**src/rtl/piso_serializer_pkg.sv**
```systemverilog
// Purpose: shared FSM state encoding and line-level constants for the PISO framer.
// Latency: n/a (declarations only).
// Backpressure: n/a.
package piso_serializer_pkg;

  typedef enum logic [1:0] {
    ST_IDLE  = 2'd0,
    ST_START = 2'd1,
    ST_DATA  = 2'd2,
    ST_STOP  = 2'd3
  } state_t;

  localparam logic LINE_IDLE = 1'b1;
  localparam logic START_BIT = 1'b0;
  localparam logic STOP_BIT  = 1'b1;

endpackage

```
**src/rtl/piso_shifter.sv**
```systemverilog
// Purpose: DATA_W-bit load/shift register presenting the next payload bit on bit_out.
// Latency: load/shift take effect on the next clk edge; bit_out is combinational from the register.
// Backpressure: none; the owner decides when to load or shift.
// Ports: clk/rst (async active-low), load (d -> register, wins over shift), shift (advance one bit),
//        d (parallel word), bit_out (LSB when MSB_FIRST=0, MSB when MSB_FIRST=1).
module piso_shifter #(
  parameter int DATA_W    = 4,
  parameter bit MSB_FIRST = 1'b0
) (
  input  logic              clk,
  input  logic              rst,
  input  logic              load,
  input  logic              shift,
  input  logic [DATA_W-1:0] d,
  output logic              bit_out
);

  logic [DATA_W-1:0] sr;

  always_ff @(posedge clk or negedge rst) begin
    if (!rst) begin
      sr <= '0;
    end else if (load) begin
      sr <= d;
    end else if (shift) begin
      if (MSB_FIRST) sr <= {sr[DATA_W-2:0], 1'b0};
      else           sr <= {1'b0, sr[DATA_W-1:1]};
    end
  end

  assign bit_out = MSB_FIRST ? sr[DATA_W-1] : sr[0];

endmodule

```
**src/rtl/piso_serializer.sv**
```systemverilog
// Purpose: frames DATA_W-bit words as start(0) + data + stop(1) on a registered serial line.
// Latency: start bit appears on sout from the accepting edge; a frame lasts DATA_W+2 cycles.
// Backpressure: din_ready = !hold_full; a one-word hold register keeps frames back-to-back.
// Ports: clk, rst (async active-low), din/din_valid/din_ready (handshake),
//        sout (serial line, idles high), busy (frame on line), frame_done (stop-bit cycle).
module piso_serializer
  import piso_serializer_pkg::*;
#(
  parameter int DATA_W    = 4,
  parameter bit MSB_FIRST = 1'b0
) (
  input  logic              clk,
  input  logic              rst,
  input  logic [DATA_W-1:0] din,
  input  logic              din_valid,
  output logic              din_ready,
  output logic              sout,
  output logic              busy,
  output logic              frame_done
);

  localparam int CNT_W = $clog2(DATA_W + 1);
  localparam logic [CNT_W-1:0] LAST_BIT = CNT_W'(DATA_W - 1);

  state_t            state, state_nxt;
  logic [CNT_W-1:0]  cnt, cnt_nxt;
  logic [DATA_W-1:0] hold;
  logic              hold_full, hold_full_nxt;
  logic              hold_wr;
  logic              sout_nxt;
  logic              sh_load, sh_shift;
  logic [DATA_W-1:0] sh_d;
  logic              sh_bit;
  logic              fire;

  assign din_ready = !hold_full;
  assign fire      = din_valid && din_ready;

  piso_shifter #(
    .DATA_W    (DATA_W),
    .MSB_FIRST (MSB_FIRST)
  ) u_shifter (
    .clk     (clk),
    .rst     (rst),
    .load    (sh_load),
    .shift   (sh_shift),
    .d       (sh_d),
    .bit_out (sh_bit)
  );

  always_comb begin
    state_nxt     = state;
    cnt_nxt       = cnt;
    sout_nxt      = sout;
    sh_load       = 1'b0;
    sh_shift      = 1'b0;
    sh_d          = din;
    hold_wr       = 1'b0;
    hold_full_nxt = hold_full;
    case (state)
      ST_IDLE: begin
        sout_nxt = LINE_IDLE;
        cnt_nxt  = '0;
        if (fire) begin
          sh_load   = 1'b1;
          sout_nxt  = START_BIT;
          state_nxt = ST_START;
        end
      end
      ST_START: begin
        // Emit bit 0 and shift at once so the next bit is already on bit_out.
        hold_wr   = fire;
        sh_shift  = 1'b1;
        sout_nxt  = sh_bit;
        cnt_nxt   = '0;
        state_nxt = ST_DATA;
      end
      ST_DATA: begin
        hold_wr = fire;
        if (cnt == LAST_BIT) begin
          sout_nxt  = STOP_BIT;
          state_nxt = ST_STOP;
        end else begin
          sh_shift = 1'b1;
          sout_nxt = sh_bit;
          cnt_nxt  = cnt + CNT_W'(1);
        end
      end
      ST_STOP: begin
        // A held word always wins; din_ready is low then, so no new word can collide.
        if (hold_full) begin
          sh_load       = 1'b1;
          sh_d          = hold;
          hold_full_nxt = 1'b0;
          sout_nxt      = START_BIT;
          state_nxt     = ST_START;
        end else if (fire) begin
          sh_load   = 1'b1;
          sout_nxt  = START_BIT;
          state_nxt = ST_START;
        end else begin
          sout_nxt  = LINE_IDLE;
          state_nxt = ST_IDLE;
        end
      end
      default: begin
        sout_nxt  = LINE_IDLE;
        state_nxt = ST_IDLE;
      end
    endcase
    if (hold_wr) hold_full_nxt = 1'b1;
  end

  always_ff @(posedge clk or negedge rst) begin
    if (!rst) begin
      state      <= ST_IDLE;
      cnt        <= '0;
      sout       <= LINE_IDLE;
      busy       <= 1'b0;
      frame_done <= 1'b0;
      hold_full  <= 1'b0;
    end else begin
      state      <= state_nxt;
      cnt        <= cnt_nxt;
      sout       <= sout_nxt;
      busy       <= (state_nxt != ST_IDLE);
      frame_done <= (state_nxt == ST_STOP);
      hold_full  <= hold_full_nxt;
    end
  end

  always_ff @(posedge clk or negedge rst) begin
    if (!rst)         hold <= '0;
    else if (hold_wr) hold <= din;
  end

endmodule

```
**config.mk**
```make
export PLATFORM = ihp-sg13g2
export DESIGN_NAME = piso_serializer
export DESIGN_NICKNAME = d
export VERILOG_FILES = /design/src/rtl/piso_serializer_pkg.sv /design/src/rtl/piso_shifter.sv /design/src/rtl/piso_serializer.sv
export SDC_FILE = /design/constraint.sdc
export NUM_CORES = 1
export LEC_CHECK = 0
export BUFFER_PORTS_ARGS = -buffer_cell sg13g2_buf_2
export CAP_MARGIN = 40
export CORE_AREA = 18 18 81 84
export CTS_BUF_LIST = sg13g2_buf_4 sg13g2_buf_8
export DETAILED_ROUTE_END_ITERATION = 10
export DIE_AREA = 0 0 99 102
export PLACE_DENSITY_LB_ADDON = 0.05
export SLEW_MARGIN = 20
export SYNTH_ARGS = -nofsm -noshare
export SYNTH_HDL_FRONTEND = slang
export SYNTH_SLANG_ARGS = --single-unit
export TNS_END_PERCENT = 50
```
**constraint.sdc**
```tcl
create_clock -name clk -period 1.8 [get_ports clk]
set_input_delay 0.18 -clock clk [delete_from_list [all_inputs] [get_ports clk]]
set_output_delay 0.18 -clock clk [all_outputs]
set_load 0.01 [all_outputs]
```
# After elaboration in Yosys (flattened, before gate mapping)
# Index checks and enable logic that the tools add are counted.
[word_totals] regBits=17 in_bits=7 out_inout_bits=4
[op_classes] add_sub_neg=1 eq_ne=6 n_mux=23 reduce_logical=10
[ops] op="$mux 4" count=4
[ops] op="$mux 1" count=11
[ops] op="$pmux 2 s4" count=1
[ops] op="$reduce_bool 2->1" count=4
[ops] op="$eq 2x2->1 const B" count=3
[ops] op="$pmux 3 s2" count=1
[ops] op="$mux 2" count=2
[ops] op="$pmux 1 s2" count=2
[ops] op="$pmux 1 s4" count=1
[ops] op="$reduce_or 2->1" count=2
[ops] op="$add 3x1->3 const B" count=1
[ops] op="$eq 3x2->1 const B" count=1
[ops] op="$mux 3" count=1
[ops] op="$eq 2x1->1 const B" count=1
[ops] op="$logic_not 2->1" count=1
[ops] op="$ne 2x2->1 const B" count=1
[ops] op="$reduce_and 2->1" count=1
[ops] op="$logic_and 1x1->1" count=1
[ops] op="$logic_not 1->1" count=1

# Depth between registers and ports, before layout
[depth] ltp_word=6 depth_mapped=5 depth_no_buf=5

# Cells and area by module
# From an unflattened synthesis, not the netlist that was laid out.
[unflattened] cells_unflattened=69 area_unflattened_um2=1427.9
[modules_own_cells] mod="piso_serializer" n_inst=1 cells_each=56 area_each_um2=1097.6
[modules_own_cells] mod="piso_shifter" n_inst=1 cells_each=13 area_each_um2=330.2

# Worst setup path after synthesis
# OpenSTA, ideal clock, no wires.
[synth_path] path_kind="register to register" startpoint="register state[0]" endpoint="register u_shifter.sr[0]" setup_time_ns=0.122 arrival_ns=0.769 setup_slack_ns=0.910 path_stages_with_launch=5 n_path_buf=0 path_cell_list="dfrbpq_1 -> xnor2_1 -> nand3_1 -> nand2_2 -> mux2_1"
[synth_via] elab_chain_len=3 elab_cells_between_ends=9 cone_classes="eq/ne: 3; mux: 4; reduce/logical: 2"
[synth_lines] element="from (decl)" line="piso_serializer.sv:25" text="state_t state, state_nxt;"
[synth_lines] element="from (signal assigned)" line="piso_serializer.sv:123" text="state <= state_nxt;"
[synth_lines] element="$eq 2x2->1, or another cell as far along" line="piso_serializer.sv:60" text="case (state)"
[synth_lines] element="$pmux 1 s2 / $mux 4 (equally long branches)" line="piso_serializer.sv:60"
[synth_lines] element="$mux 4 / $reduce_bool 2->1 (equally long branches)"
[synth_lines] element="to (signal assigned)" line="piso_shifter.sv:26" text="if (MSB_FIRST) sr <= {sr[DATA_W-2:0], 1'b0};"
[synth_lines] element="to (signal assigned)" line="piso_shifter.sv:27" text="else sr <= {1'b0, sr[DATA_W-1:1]};"
[synth_lines] element="to (decl)" line="piso_shifter.sv:18" text="logic [DATA_W-1:0] sr;"
# Several ways; a longest one is shown, not always the timed one.
# A chain may end at the register's enable or synchronous reset.

# Worst setup path in the final report
[layout_path] startpoint="register state[0]" endpoint="register u_shifter.sr[2]"
# Same word-level chain as after synthesis.

==> out/qor.csv <==
metric;value;unit
normalized max-slew margin;90.4;%
Metal4 WL;5;microns
ratio of cells with drive above 1 in the final layout;17.2;%
Cell Chain, Critical Path;buf_1 -> xnor2_1 -> nand3_1 -> nand2_2 -> mux2_1;
Post-DRT Antenna Nets;0;
max incr delay on CP;240;ps
Mapped Nets;84;
P_leak;154;nW
syn_area_per_cell;18.8;sq um
Seq/Total Area, Yosys;57.5;%
deepest clock path buffer count;2;
unrepaired setup endpoints after global routing;false;
TritonRoute pass-1 iters;4;
DRT iter0 DRCs;30;
crit path time final;1180;ps
skew final;2.27;ps
final worst setup slack;618;ps
Peak Freq;846;MHz
max-fanout violation count;0;
routed via count;588;
Commonest cells post-synth;dfrbpq_1 (17), nand3_1 (8), mux2_1 (7);
Arr. time, crit path;1250;ps
Critical Path Source Type;flop;
outcome;finished clean;
Cells after Synth;77;
max-slew violation count;0;
Final Hold Viols;0;
Post-CTS Setup Inserts;0;
Worst Path Max Fanout;7;
Detail Placement HPWL;1860;microns
die width;99;microns
CP max stage cell;xnor2_1;
die area;10100;sq um
Final Instance Area;1660;sq um
vias in the first global route;674;
Least-Margin Pin Slew;240;ps
Setup TNS;0;ps
clock sink total;17;
dominant cell type by area after synthesis;dfrbpq_1;
DRT Metal2 WL;1220;microns
Mapped Area;1450;sq um
Ports;11;
final wirelength;2340;microns
Area Overhead vs Synth;14.4;%
Primary FF master, synth;dfrbpq_1;
htree depth;2;
worst path buffer plus inverter count;1;
first-pass GRT wire length;3880;microns
tap cells;0;
placed cell area;1570;sq um
post-layout util;41.3;%
maxcap violations;0;
layout net count;105;
final setup fails;0;
count leader, synth;dfrbpq_1;
# diodes;0;
initial antenna violation count;0;
Num CTS Buffers;5;
drt drc;0;
Yosys cell types;20;
grt ovf;0;
Worst Path Required;1870;ps
worst hold-check path type;in2async;
clock slew at reported path FFs;40;ps
maximum number of pins on one net before global-route repair;9;
crit-path leading delay family;simple AND/OR/NAND/NOR gates;
Synth Register Bits;17;
Crit Path Category;reg2reg;
Synth area leaders;dfrbpq_1 (58%), mux2_1 (8.8%), nand3_1 (5.0%);
gr usage total;3.65;%
GP Congestion;0.455;
CTS Hold Buffers Added;0;
power density over the cells;827;nW/um^2
Core Area;4010;sq um
CP Capture Type;flop;
Metal3 wire length;1110;microns
CTS root buf;buf_4;
DR vias/cell;5.94;
Avg WL per Cell;23.6;microns
chip height;102;microns
PnR Total Power;0.00137;W
num rows;17;
yosys warns;1;
CTS resizes;0;
I/O Buffers;10;
DP Worst Slack;610;ps
Starting Density;36.1;%
CTS tree;done;
top cell type's share of synthesized area;57.5;%
Skew-Pair Late Insertion Delay;180;ps
Worst IR Drop VDD;5.99;mV
Final Cycle Share;65.6;%
flip-flops by register name, summed over array words and instances, names as in the netlist:
| register | flops |
|---|---|
| busy | 1 |
| cnt | 3 |
| frame_done | 1 |
| hold | 4 |
| hold_full | 1 |
| sout | 1 |
| state | 2 |
| u_shifter.sr | 4 |
final timing paths:
| path | cells past startpoint | end | slack, ps | startpoint |
|---|---|---|---|---|
| worst max-delay path | 5 | u_shifter.sr[2] | 620 | state[0] |
| worst min-delay path | 1 | u_shifter.sr[3] | 170 | rst |
| worst max register to register | 5 | u_shifter.sr[2] | 620 | state[0] |
| worst min register to register | 1 | sout | 290 | u_shifter.sr[0] |
| max in group asynchronous | 2 | cnt[0] | 1340 | rst |
| min in group clk | 3 | hold_full | 190 | din_valid |
placed cells by master, fill, tap and decap left out, drive strengths merged:
cell type  instances
nand2              6
or3                1
mux2               7
o21ai              6
inv                9
nor3               1
nor2               1
nand3              8
and3               5
nor2b              6
a22oi              1
a21o               1
nand4              1
buf               21
a21oi              5
dfrbpq            17
xnor2              1
nand3b             1
nand2b             1
metal layers:
| layer | GRT usage, % | share of wire, % | vias to the layer above |
|---|---|---|---|
| Metal1 | - | - | 322 |
| Metal2 | 8.70 | 52 | 264 |
| Metal3 | 6.13 | 48 | 2 |
| Metal4 | 0 | 0.21 | 0 |
| Metal5 | 0 | 0 | - |
metrics by stage:
stage | cells | hold slack [ps]
3_3_place_gp | 91 | 288
2_1_floorplan | 77 | 248
6_report | 99 | 166
3_5_place_dp | 91 | 272
5_1_grt | 99 | 155
4_1_cts | 99 | 162
worst reg2reg max path, delay by kind of cell, from the launching register on:
family | cells | stage delay, ps
muxes | 1 | 180
DFF | 1 | 200
xor gates and xnor gates | 1 | 240
buffers and inverters | 1 | 150
and+or+nand+nor | 2 | 290
layout make-up:
| cell class | count | area, sq um |
|---|---|---|
| Multi-Input combinational cell | 52 | 568 |
| Clock buffer | 5 | 72.6 |
| Clock inverter | 3 | 16.3 |
| Sequential cell | 17 | 833 |
| Timing Repair Buffer | 16 | 134 |
| Fill cell | 248 | 2350 |
| Inverter | 6 | 32.7 |
kinds of logic (layout without fill, tap and decap cells):
group                  count (synthesis)  after routing  synth area share (%)
AO/OA/AOI/OAI                         13             13                  8.52
XOR/XNOR                               1              1                  1.00
AND/OR/NAND/NOR                       31             31                  20.9
flip-flops                            17             17                  57.5
multiplexers                           7              7                  8.77
buffers and inverters                  8             30                  3.26
power breakdown:
group / total, W / switching (W) / internal [W]
clock network: 0.000196 / 0.0000892 / 0.000107
logic: 0.000394 / 0.000204 / 0.000190
registers: 0.000780 / 0.0000592 / 0.000721
Power figures use the tool's default switching activity.
